==> config.mk <==
export PLATFORM = ihp-sg13g2
export DESIGN_NAME = id_ex_stage
export DESIGN_NICKNAME = d
export VERILOG_FILES = /design/src/rtl/id_ex_stage.sv
export SDC_FILE = /design/constraint.sdc
export NUM_CORES = 1
export LEC_CHECK = 0
export BUFFER_PORTS_ARGS = -buffer_cell sg13g2_buf_4
export CAP_MARGIN = 30
export CORE_ASPECT_RATIO = 0.5
export CORE_MARGIN = 18
export CORE_UTILIZATION = 40
export DETAILED_ROUTE_END_ITERATION = 16
export PLACE_DENSITY = 0.67
export SYNTH_ARGS = -nofsm -noshare
export SYNTH_HDL_FRONTEND = slang
export SYNTH_SLANG_ARGS = --single-unit
==> constraint.sdc <==
create_clock -name clk -period 1.3 [get_ports clk]
set_input_delay 0.195 -clock clk [delete_from_list [all_inputs] [get_ports clk]]
set_output_delay 0.195 -clock clk [all_outputs]
set_load 0.005 [all_outputs]
==> src/rtl/id_ex_stage.sv <==
// ID/EX pipeline register: single-entry valid/ready stage that resolves MEM/WB bypassing
// at capture time and keeps saturating stall/flush performance counters.
module id_ex_stage #(
    parameter int CNT_W = 16
) (
    input  logic             clk,
    input  logic             rst,
    input  logic             in_valid,
    output logic             in_ready,
    input  logic [31:0]      in_pc,
    input  logic [4:0]       in_rs1_idx,
    input  logic [4:0]       in_rs2_idx,
    input  logic [31:0]      in_rs1_val,
    input  logic [31:0]      in_rs2_val,
    input  logic [31:0]      in_imm,
    input  logic             in_use_imm,
    input  logic [2:0]       in_alu_op,
    input  logic [4:0]       in_rd_idx,
    input  logic             in_rd_we,
    input  logic             fwd_mem_valid,
    input  logic [4:0]       fwd_mem_rd,
    input  logic [31:0]      fwd_mem_data,
    input  logic             fwd_wb_valid,
    input  logic [4:0]       fwd_wb_rd,
    input  logic [31:0]      fwd_wb_data,
    input  logic             flush,
    input  logic             out_ready,
    output logic             out_valid,
    output logic [31:0]      alu_a,
    output logic [31:0]      alu_b,
    output logic [2:0]       alu_op,
    output logic [31:0]      out_pc,
    output logic [31:0]      out_rs2_val,
    output logic [4:0]       out_rd_idx,
    output logic             out_rd_we,
    output logic [CNT_W-1:0] stall_cnt,
    output logic [CNT_W-1:0] flush_cnt
);

    localparam logic [CNT_W-1:0] CNT_MAX = {CNT_W{1'b1}};
    localparam logic [CNT_W-1:0] CNT_ONE = {{(CNT_W-1){1'b0}}, 1'b1};
    localparam logic [2:0]       OP_RSVD = 3'd7;

    logic             r_valid;
    logic [31:0]      r_alu_a;
    logic [31:0]      r_alu_b;
    logic [2:0]       r_alu_op;
    logic [31:0]      r_pc;
    logic [31:0]      r_rs2_val;
    logic [4:0]       r_rd_idx;
    logic             r_rd_we;
    logic [CNT_W-1:0] r_stall_cnt;
    logic [CNT_W-1:0] r_flush_cnt;

    logic             w_accept;
    logic [31:0]      w_rs1_fwd;
    logic [31:0]      w_rs2_fwd;

    // x0 is hardwired zero; the younger MEM result wins over WB.
    function automatic logic [31:0] f_fwd(
        input logic [4:0]  idx,
        input logic [31:0] rf_val,
        input logic        mem_v,
        input logic [4:0]  mem_rd,
        input logic [31:0] mem_d,
        input logic        wb_v,
        input logic [4:0]  wb_rd,
        input logic [31:0] wb_d
    );
        logic [31:0] res;
        if (idx == 5'd0) begin
            res = 32'd0;
        end else if (mem_v && (mem_rd == idx)) begin
            res = mem_d;
        end else if (wb_v && (wb_rd == idx)) begin
            res = wb_d;
        end else begin
            res = rf_val;
        end
        return res;
    endfunction

    assign in_ready = (!r_valid || out_ready) && !flush && !rst;
    assign w_accept = in_valid && in_ready;

    // Bypass selection for both source operands
    always_comb begin
        w_rs1_fwd = f_fwd(in_rs1_idx, in_rs1_val, fwd_mem_valid, fwd_mem_rd, fwd_mem_data,
                          fwd_wb_valid, fwd_wb_rd, fwd_wb_data);
        w_rs2_fwd = f_fwd(in_rs2_idx, in_rs2_val, fwd_mem_valid, fwd_mem_rd, fwd_mem_data,
                          fwd_wb_valid, fwd_wb_rd, fwd_wb_data);
    end

    // Entry register: valid flag and payload capture
    always_ff @(posedge clk) begin
        if (rst) begin
            r_valid   <= 1'b0;
            r_alu_a   <= 32'd0;
            r_alu_b   <= 32'd0;
            r_alu_op  <= 3'd0;
            r_pc      <= 32'd0;
            r_rs2_val <= 32'd0;
            r_rd_idx  <= 5'd0;
            r_rd_we   <= 1'b0;
        end else if (flush) begin
            r_valid <= 1'b0;
        end else if (w_accept) begin
            r_valid   <= 1'b1;
            r_alu_a   <= w_rs1_fwd;
            r_alu_b   <= in_use_imm ? in_imm : w_rs2_fwd;
            r_alu_op  <= in_alu_op;
            r_pc      <= in_pc;
            r_rs2_val <= w_rs2_fwd;
            r_rd_idx  <= in_rd_idx;
            r_rd_we   <= in_rd_we && (in_rd_idx != 5'd0) && (in_alu_op != OP_RSVD);
        end else if (r_valid && out_ready) begin
            r_valid <= 1'b0;
        end else begin
            r_valid <= r_valid;
        end
    end

    // Saturating performance counters
    always_ff @(posedge clk) begin
        if (rst) begin
            r_stall_cnt <= {CNT_W{1'b0}};
            r_flush_cnt <= {CNT_W{1'b0}};
        end else begin
            if (r_valid && !out_ready && !flush && (r_stall_cnt != CNT_MAX)) begin
                r_stall_cnt <= r_stall_cnt + CNT_ONE;
            end else begin
                r_stall_cnt <= r_stall_cnt;
            end
            if (flush && r_valid && (r_flush_cnt != CNT_MAX)) begin
                r_flush_cnt <= r_flush_cnt + CNT_ONE;
            end else begin
                r_flush_cnt <= r_flush_cnt;
            end
        end
    end

    assign out_valid   = r_valid;
    assign alu_a       = r_alu_a;
    assign alu_b       = r_alu_b;
    assign alu_op      = r_alu_op;
    assign out_pc      = r_pc;
    assign out_rs2_val = r_rs2_val;
    assign out_rd_idx  = r_rd_idx;
    assign out_rd_we   = r_rd_we;
    assign stall_cnt   = r_stall_cnt;
    assign flush_cnt   = r_flush_cnt;

endmodule

==> results of run 1 <==
==> worst min path at each step <==
stage | from | endpoint | slack (ps) | cells past startpoint
floorplan | alu_op[0]$_SDFFE_PP0P_ | alu_op[0]$_SDFFE_PP0P_ | 290 | 2
global placement | out_pc[28]$_SDFFE_PP0P_ | out_pc[28]$_SDFFE_PP0P_ | 290 | 2
detailed placement | out_pc[3]$_SDFFE_PP0P_ | out_pc[3]$_SDFFE_PP0P_ | 290 | 2
CTS | in_alu_op[1] | alu_op[1]$_SDFFE_PP0P_ | 30 | 3
global route | in_alu_op[1] | alu_op[1]$_SDFFE_PP0P_ | 6 | 3
finish | in_pc[6] | out_pc[6]$_SDFFE_PP0P_ | 70 | 3
==> tightest hold or removal path: cells and delay by family <==
| family | cells | cell delay (ps) |
|---|---|---|
| AOI/OAI and AO/OA | 1 | 40 |
| buffers and inverters | 1 | 60 |
| and+or+nand+nor | 1 | 30 |
==> layout make-up <==
| class | count | area (sq um) |
|---|---|---|
| inverters | 74 | 403 |
| clock inverters | 10 | 54.4 |
| repair buffers | 612 | 8360 |
| clock buffers | 49 | 2220 |
| fillers | 2052 | 14000 |
| tie cells | 170 | 1230 |
| flip-flops and latches | 170 | 8330 |
| multi-input cells | 756 | 7890 |
==> layer usage <==
metal	wire length [um]	vias to the layer above	part of all wire	global-route usage
Metal1	-	5331	-	-
Metal2	33800	4814	0.60	0.334
Metal3	20400	336	0.36	0.158
Metal4	2260	4	0.040	0.00249
Metal5	27	-	0.00048	0
==> state kept, by name, indices dropped and copies added, names as in the netlist <==
name,cells
alu_a,32
alu_b,32
alu_op,3
flush_cnt,16
out_pc,32
out_rd_idx,5
out_rd_we,1
out_rs2_val,32
out_valid,1
stall_cnt,16
==> per-stage QoR <==
stage,std cells,setup slack (ps)
3_3_place_gp,1769,-131
2_1_floorplan,1279,113
5_1_grt,1841,-111
3_5_place_dp,1769,-155
4_1_cts,1828,24.4
6_report,1841,15.2
==> report_power, final <==
| part | switching (W) | internal [W] |
|---|---|---|
| Combinational | 0.000719 | 0.000866 |
| Sequential | 0.0000768 | 0.00734 |
| Clock | 0.00211 | 0.00548 |
| Total | 0.00291 | 0.0137 |
==> cells by family after synthesis <==
logic type	count (synthesis)	synth area share
AND/OR/NAND/NOR	371	0.185
flip-flops	170	0.475
AO/OA/AOI/OAI	316	0.200
XOR/XNOR	37	0.0306
buffers and inverters	183	0.0766
other	1	0.000414
multiplexers	32	0.0331
==> synth_stat cells, drive strengths merged, types with 31 or more instances <==
master	number	area, sq um
dfrbpq	170	8330
nand2	126	914
buf	109	942
a21oi	84	767
inv	74	403
nand3	74	671
o21ai	73	662
a21o	66	838
a221oi	62	900
nor3	46	425
or2	34	308
mux2	32	581
a22oi	31	336
==> timing repair <==
item                                    CTS  global route
pin swaps                                 0            12
gates resized for setup                   1            35
endpoints found under the setup margin    1            89
cloned                                    0             0
setup buffers                             0            13
==> flow_summary.toml, run 1 <==
[drt]
drtIter0Drc = 714
ant_nets = 0
viasPerCell = 5.70
wl_per_cell_um = 30.7
drc = 0
wl_um = 56500
vias = 10500
drtPass1Iterations = 4

[timing]
drv_fanout = 1
hold_viol = 0
fin_crit_ps = 1280
final.period_utilization = 0.988
setup_viol = 0
skew_ps = 14.1
setup-tns-final_ps = 0
max_slew_margin = 0.847
worst_slew_pin_slew_ps = 383
fmax_mhz = 778
hold_ws_ps = 67.4
rsz0062_at_grt = "yes"
maxSlewViolCount = 0

[setup_path]
setup.worst_path.start = "out_valid$_SDFFE_PP0P_"
reg2reg_depth = 9
worstPathRequired_ps = 1470
path_max_fanout = 8
crit_cells = 9
path_cells = "nand2b_1 -> buf_1 -> and3_1 -> buf_8 -> nand4_1 -> buf_8 -> buf_16 -> o21ai_1 -> a21o_1"
endpoint_kind = "flop"
critPathBufInv = 4
cp_top_family = "buffers and inverters"
max_stage_delay_ps = 180
critPathLaunchType = "flop"
cp_common_cell = "buf_8"
critical_path_class = "flop to flop"
rr_endpoint = "alu_a[21]$_SDFFE_PP0P_"
cp.arrival_ps = 1450
r2r_start = "out_valid$_SDFFE_PP0P_"
r2r_slack_ps = 20
crit_path_top_delay_cell = "dfrbpq_1"
crit_end = "alu_a[21]$_SDFFE_PP0P_"

[clock_tree]
ctsHoldBuffers = 0
cts_sinks = 170
clk_path_buf_depth = 3
cts-root-buf = "buf_16"
cts_max_level = 5
cts_tree = "built"
cts-buffers-inserted = 49
clock_latency_ps = 300
clk_pin_slew_worst_paths_ps = 20

[layout]
layout_common_cells = "buf_4 (416), dfrbpq_1 (170), tiehi (170)"
layout_commonest_cell = "buf_4"
nNetsFinal = 2062
n_antenna_cell = 0
fin_area_sq_mm = 0.0285
drive_above_1_share = 0.302
final_util = 0.671
syn_to_final_growth_pct = 62.3

[floorplanning]
num_io_pins = 400
num_tap_cells = 0
core_sq_mm = 0.0425
dieArea_sq_mm = 0.0612
die_x_um = 332
initial_core_util = 0.413
fp-row-count = 38
fp.dieH_um = 184

[run_status]
status = "finished, violations left"
violations = "max-fanout violations"

[global_routing]
grt_max_degree = 17
antenna_found_initial = 0
grt_pass1_wl_um = 82300
grtUsageTotal = 0.118
overflow = 0
grt_pass1_vias = 10600

[place]
place_area_sq_mm = 0.0258
hpwl_um = 47400
numPortBuffers = 399
gp_congestion = 0.556

[power_and_ir_drop]
total_power_w = 0.0166
ir_worst_vdd_v = 0.0153
p_leak_nw = 1140
p_per_area_mw_per_mm2 = 583

[flow_run]
cap_violations = 0

[logic_synthesis]
syn_area_sq_mm = 0.0175
yosys_warnings = 1
ys_seq_elements = 170
ys_types = 33
post_synth.cell_area_avg_sq_um = 15.8
ys_seq_area_frac = 0.475
syn_inst = 1110
ys.flop_type = "dfrbpq_1"

[hold_path]
hp-class = "input port to flop"
(Power assumes the default switching activity.)
==> run 2, diff against run 1 <==
PLACE_DENSITY = not set   (was 0.67)
PLACE_DENSITY_LB_ADDON = 0.2   (was not set)
==> flow_summary.toml, run 2 (synthesis gave the netlist of run 1 again) <==
[run_status]
status = "finished, violations left"
violations = "max-fanout violations"

[timing]
drv_fanout = 1
skew_ps = 6.68
fmax_mhz = 803
max_slew_margin = 0.877
fin_crit_ps = 1250
setup-tns-final_ps = 0
maxSlewViolCount = 0
rsz0062_at_grt = "no"
setup_viol = 0
hold_viol = 0
worst_slew_pin_slew_ps = 310
final.period_utilization = 0.958

[drt]
wl_per_cell_um = 30.1
viasPerCell = 5.72
wl_um = 55200
drtPass1Iterations = 4
drtIter0Drc = 697
ant_nets = 0
metal3WireLength_um = 19700
metal4_length_um = 2180
drc = 0
vias = 10500
drt-metal2-wl_um = 33200

[global_routing]
grt_pass1_vias = 10500
grt_max_degree = 17
grtUsageTotal = 0.115
grt_pass1_wl_um = 80800
overflow = 0
antenna_found_initial = 0

[layout]
final_cells = 1831
layout_commonest_cell = "buf_4"
nNetsFinal = 2052
n_antenna_cell = 0
drive_above_1_share = 0.307
layout_common_cells = "buf_4 (417), tiehi (170), dfrbpq_1 (169)"
fin_area_sq_mm = 0.0283
syn_to_final_growth_pct = 61.4

[place]
place_area_sq_mm = 0.0259
dp_cells = 1765
gp_congestion = 0.575
numPortBuffers = 399
hpwl_um = 46200

[floorplanning]
die_x_um = 332
initial_core_util = 0.413
fp-row-count = 38
core_sq_mm = 0.0425
num_tap_cells = 0
dieArea_sq_mm = 0.0612
fp.dieH_um = 184
num_io_pins = 400

[power_and_ir_drop]
p_per_area_mw_per_mm2 = 585
ir_worst_vdd_v = 0.0120
p_leak_nw = 1140
total_power_w = 0.0166

[clock_tree]
cts-root-buf = "buf_16"
clock_latency_ps = 300
cts_max_level = 5
cts_tree = "built"
ctsHoldBuffers = 0
cts_sinks = 170
clk_path_buf_depth = 3
cts-buffers-inserted = 49
clk_pin_slew_worst_paths_ps = 20

[setup_path]
path_cells = "nand3_1 -> nor4_2 -> buf_2 -> buf_1 -> nand3_1 -> xor2_1 -> nor2_1"
worstPathRequired_ps = 1460
max_stage_delay_ps = 220
crit_path_top_delay_cell = "dfrbpq_1"
cp_common_cell = "nand3_1"
critical_path_class = "flop to flop"
cp.arrival_ps = 1410
endpoint_kind = "flop"
path_max_fanout = 7
critPathLaunchType = "flop"

[flow_run]
cap_violations = 0

[hold_path]
hp-class = "input port to flop"
==> run 2: per-layer routing <==
| metal | part of all wire | track usage | vias up |
|---|---|---|---|
| Metal3 | 0.36 | 0.150 | 328 |
| Metal2 | 0.60 | 0.330 | 4819 |
| Metal5 | 0.00038 | 0 | - |
| Metal4 | 0.039 | 0.00370 | 2 |
| Metal1 | - | - | 5329 |
==> run 2: metrics by stage <==
stage / util / setup slack [ps] / hold slack, ps
4_1_cts: 0.664 / 7.26 / 32.3
3_3_place_gp: 0.610 / -139 / 289
3_5_place_dp: 0.610 / -173 / 295
6_report: 0.667 / 54.2 / 68.6
2_1_floorplan: - / 113 / 285
5_1_grt: 0.667 / 1.48 / 11.0
==> run 2: final cells by class <==
cell class / count / area (sq um)
fillers: 2097 / 14200
clock buffers: 49 / 2220
multi-input cells: 756 / 7910
repair buffers: 602 / 8160
tie cells: 170 / 1230
inverters: 74 / 403
flip-flops and latches: 170 / 8330
clock inverters: 10 / 54.4
==> run 2: critical path, delay by kind of cell (launching register included) <==
kind | cells | cell delay [ps]
xor gates and xnor gates | 1 | 110
buffers and inverters | 2 | 270
DFF | 1 | 220
and+or+nand+nor | 4 | 500
==> run 2: worst paths after layout <==
check | slack [ps] | start | end | cells past startpoint
setup reg to reg | 50 | stall_cnt[0]$_SDFFE_PP0P_ | stall_cnt[7]$_SDFFE_PP0P_ | 7
hold reg to reg | 300 | out_pc[26]$_SDFFE_PP0P_ | out_pc[26]$_SDFFE_PP0P_ | 2
hold / removal | 70 | in_pc[15] | out_pc[15]$_SDFFE_PP0P_ | 3
setup / recovery | 50 | stall_cnt[0]$_SDFFE_PP0P_ | stall_cnt[7]$_SDFFE_PP0P_ | 7
==> run 2: power by group <==
group	switching [W]	total [W]	internal [W]
registers	0.0000783	0.00742	0.00734
clock network	0.00210	0.00758	0.00548
logic	0.000707	0.00157	0.000867
==> run 2: repair_timing <==
item,in CTS,in global routing
setup buffers,0,7
cloned,0,0
resized for setup,2,13
setup endpoints to repair,16,138
pin swaps,1,5
==> run 3, diff against run 2 <==
SETUP_SLACK_MARGIN = 0.1   (was not set)
==> flow_summary.toml, run 3 (synthesis gave the netlist of run 1 again) <==
[run_status]
status = "finished, violations left"
violations = "max-fanout violations"

[power_and_ir_drop]
p_leak_nw = 1130
p_sw_w = 0.00288
switching_share = 0.174
p_int_w = 0.0137
p_comb_frac = 0.097
p_seq_frac = 0.447
pwr-share-clk = 0.456
ir_worst_vdd_v = 0.0120
p_per_area_mw_per_mm2 = 578

[setup_path]
r2r_start = "out_valid$_SDFFE_PP0P_"
path_cells = "buf_4 -> xor2_1 -> nor4_2 -> buf_2 -> and2_1 -> buf_2 -> buf_1 -> a221oi_1 -> or2_1"
cp_common_cell = "buf_2"
rr_endpoint = "alu_a[11]$_SDFFE_PP0P_"
endpoint_kind = "flop"
r2r_slack_ps = 120
critPathBufInv = 4
path_max_fanout = 8
max_stage_delay_ps = 160
reg2reg_depth = 8
crit_path_top_delay_cell = "nor4_2"
worstPathRequired_ps = 1470
critical_path_class = "input port to flop"
critPathLaunchType = "input port"
cp_top_family = "buffers and inverters"
cp.arrival_ps = 1360

[global_routing]
grtUsageTotal = 0.116
overflow = 0
grt_pass1_vias = 10600
grt_pass1_wl_um = 81300
antenna_found_initial = 0
grt_max_degree = 17

[layout]
nNetsFinal = 2070
n_antenna_cell = 0
syn_to_final_growth_pct = 63.6
seq_area_sq_mm = 0.00834
drive_above_1_share = 0.319
multi_input_area_sq_mm = 0.00794
layout_commonest_cell = "buf_4"
fillers = 2058
layout_common_cells = "buf_4 (414), tiehi (170), dfrbpq_1 (164)"
final_cells = 1849

[clock_tree]
cts_max_level = 5
clock_latency_ps = 300
ctsHoldBuffers = 0
cts-root-buf = "buf_16"
cts-buffers-inserted = 49
cts_sinks = 170
clk_path_buf_depth = 3
clk_pin_slew_worst_paths_ps = 20
cts_tree = "built"

[floorplanning]
fp.dieH_um = 184
die_x_um = 332
dieArea_sq_mm = 0.0612
initial_core_util = 0.413
num_io_pins = 400
fp-row-count = 38
num_tap_cells = 0
core_sq_mm = 0.0425

[timing]
fmax_mhz = 842
maxSlewViolCount = 0
skew_ps = 6.75
setup_ws_ps = 113
max_slew_margin = 0.888
drv_fanout = 1
rsz0062_at_grt = "yes"
final.period_utilization = 0.913
worst_slew_pin_slew_ps = 281
fin_crit_ps = 1190
setup_viol = 0
hold_ws_ps = 68.8
hold_viol = 0

[drt]
drt-metal2-wl_um = 33200
viasPerCell = 5.70
drtPass1Iterations = 5
ant_nets = 0
wl_um = 55600
drtIter0Drc = 655
metal4_length_um = 2600
metal3WireLength_um = 19800
drc = 0
vias = 10500
wl_per_cell_um = 30.1

[hold_path]
holdPathEnd = "out_pc[15]$_SDFFE_PP0P_"
hold_start = "in_pc[15]"
hold_path_depth = 3
hp-class = "input port to flop"

[place]
dp_cells = 1765
gp_congestion = 0.575
hpwl_um = 46200
dp_slack_ps = -173
numPortBuffers = 399

[flow_run]
cap_violations = 0
## run 3: layout make-up
cell class	instances	share of cell area
timing repair buffer	620	0.297
sequential	170	0.290
multi-input combinational	756	0.276
clock buffer	49	0.0774
tie	170	0.0430
inverter	74	0.0140
clock inverter	10	0.00190
## run 3: per-stage QoR
step	total power [W]	area (sq um)	setup TNS (ps)	utilization
global route	0.0171	28700	0	0.676
detailed placement	0.00902	25900	-10340	0.610
CTS	0.0166	28400	0	0.669
floorplan	0.00799	18800	0	-
global placement	0.00899	25900	-5940	0.610
finish	0.0166	28700	0	0.676
## run 3: power groups by stage
stage / Combinational (W) / Clock [W] / Sequential, W
global placement: 0.00152 / 0 / 0.00747
finish: 0.00160 / 0.00757 / 0.00742
floorplan: 0.000549 / 0 / 0.00745
global route: 0.00173 / 0.00789 / 0.00743
CTS: 0.00157 / 0.00764 / 0.00742
detailed placement: 0.00155 / 0 / 0.00747
## run 3: worst min-delay path, cell delays in order
cell,delay (ps)
buf_4,60
nand2_1,30
a21oi_1,50
## run 3: how the worst max path moves through the flow
stage | startpoint | endpoint | slack (ps) | cells after the start
3_5_place_dp | rst | out_pc[18]$_SDFFE_PP0P_ | -170 | 8
6_report | fwd_mem_rd[2] | alu_b[4]$_SDFFE_PP0P_ | 110 | 9
5_1_grt | out_valid$_SDFFE_PP0P_ | alu_a[3]$_SDFFE_PP0P_ | 30 | 8
4_1_cts | out_valid$_SDFFE_PP0P_ | alu_a[9]$_SDFFE_PP0P_ | 90 | 9
2_1_floorplan | flush_cnt[2]$_SDFFE_PP0P_ | flush_cnt[12]$_SDFFE_PP0P_ | 110 | 8
3_3_place_gp | fwd_mem_rd[2] | alu_b[3]$_SDFFE_PP0P_ | -140 | 8
## run 3: per-layer routing
metal,global-route usage,vias up,part of all wire
Metal4,0.00370,2,0.047
Metal5,0,-,0.00014
Metal1,-,5366,-
Metal3,0.151,384,0.36
Metal2,0.332,4782,0.60
## run 3: what timing repair did
action,CTS,global route
resized for setup,13,37
endpoints found under the setup margin,147,144
setup buffers,14,11
pin swaps,7,12
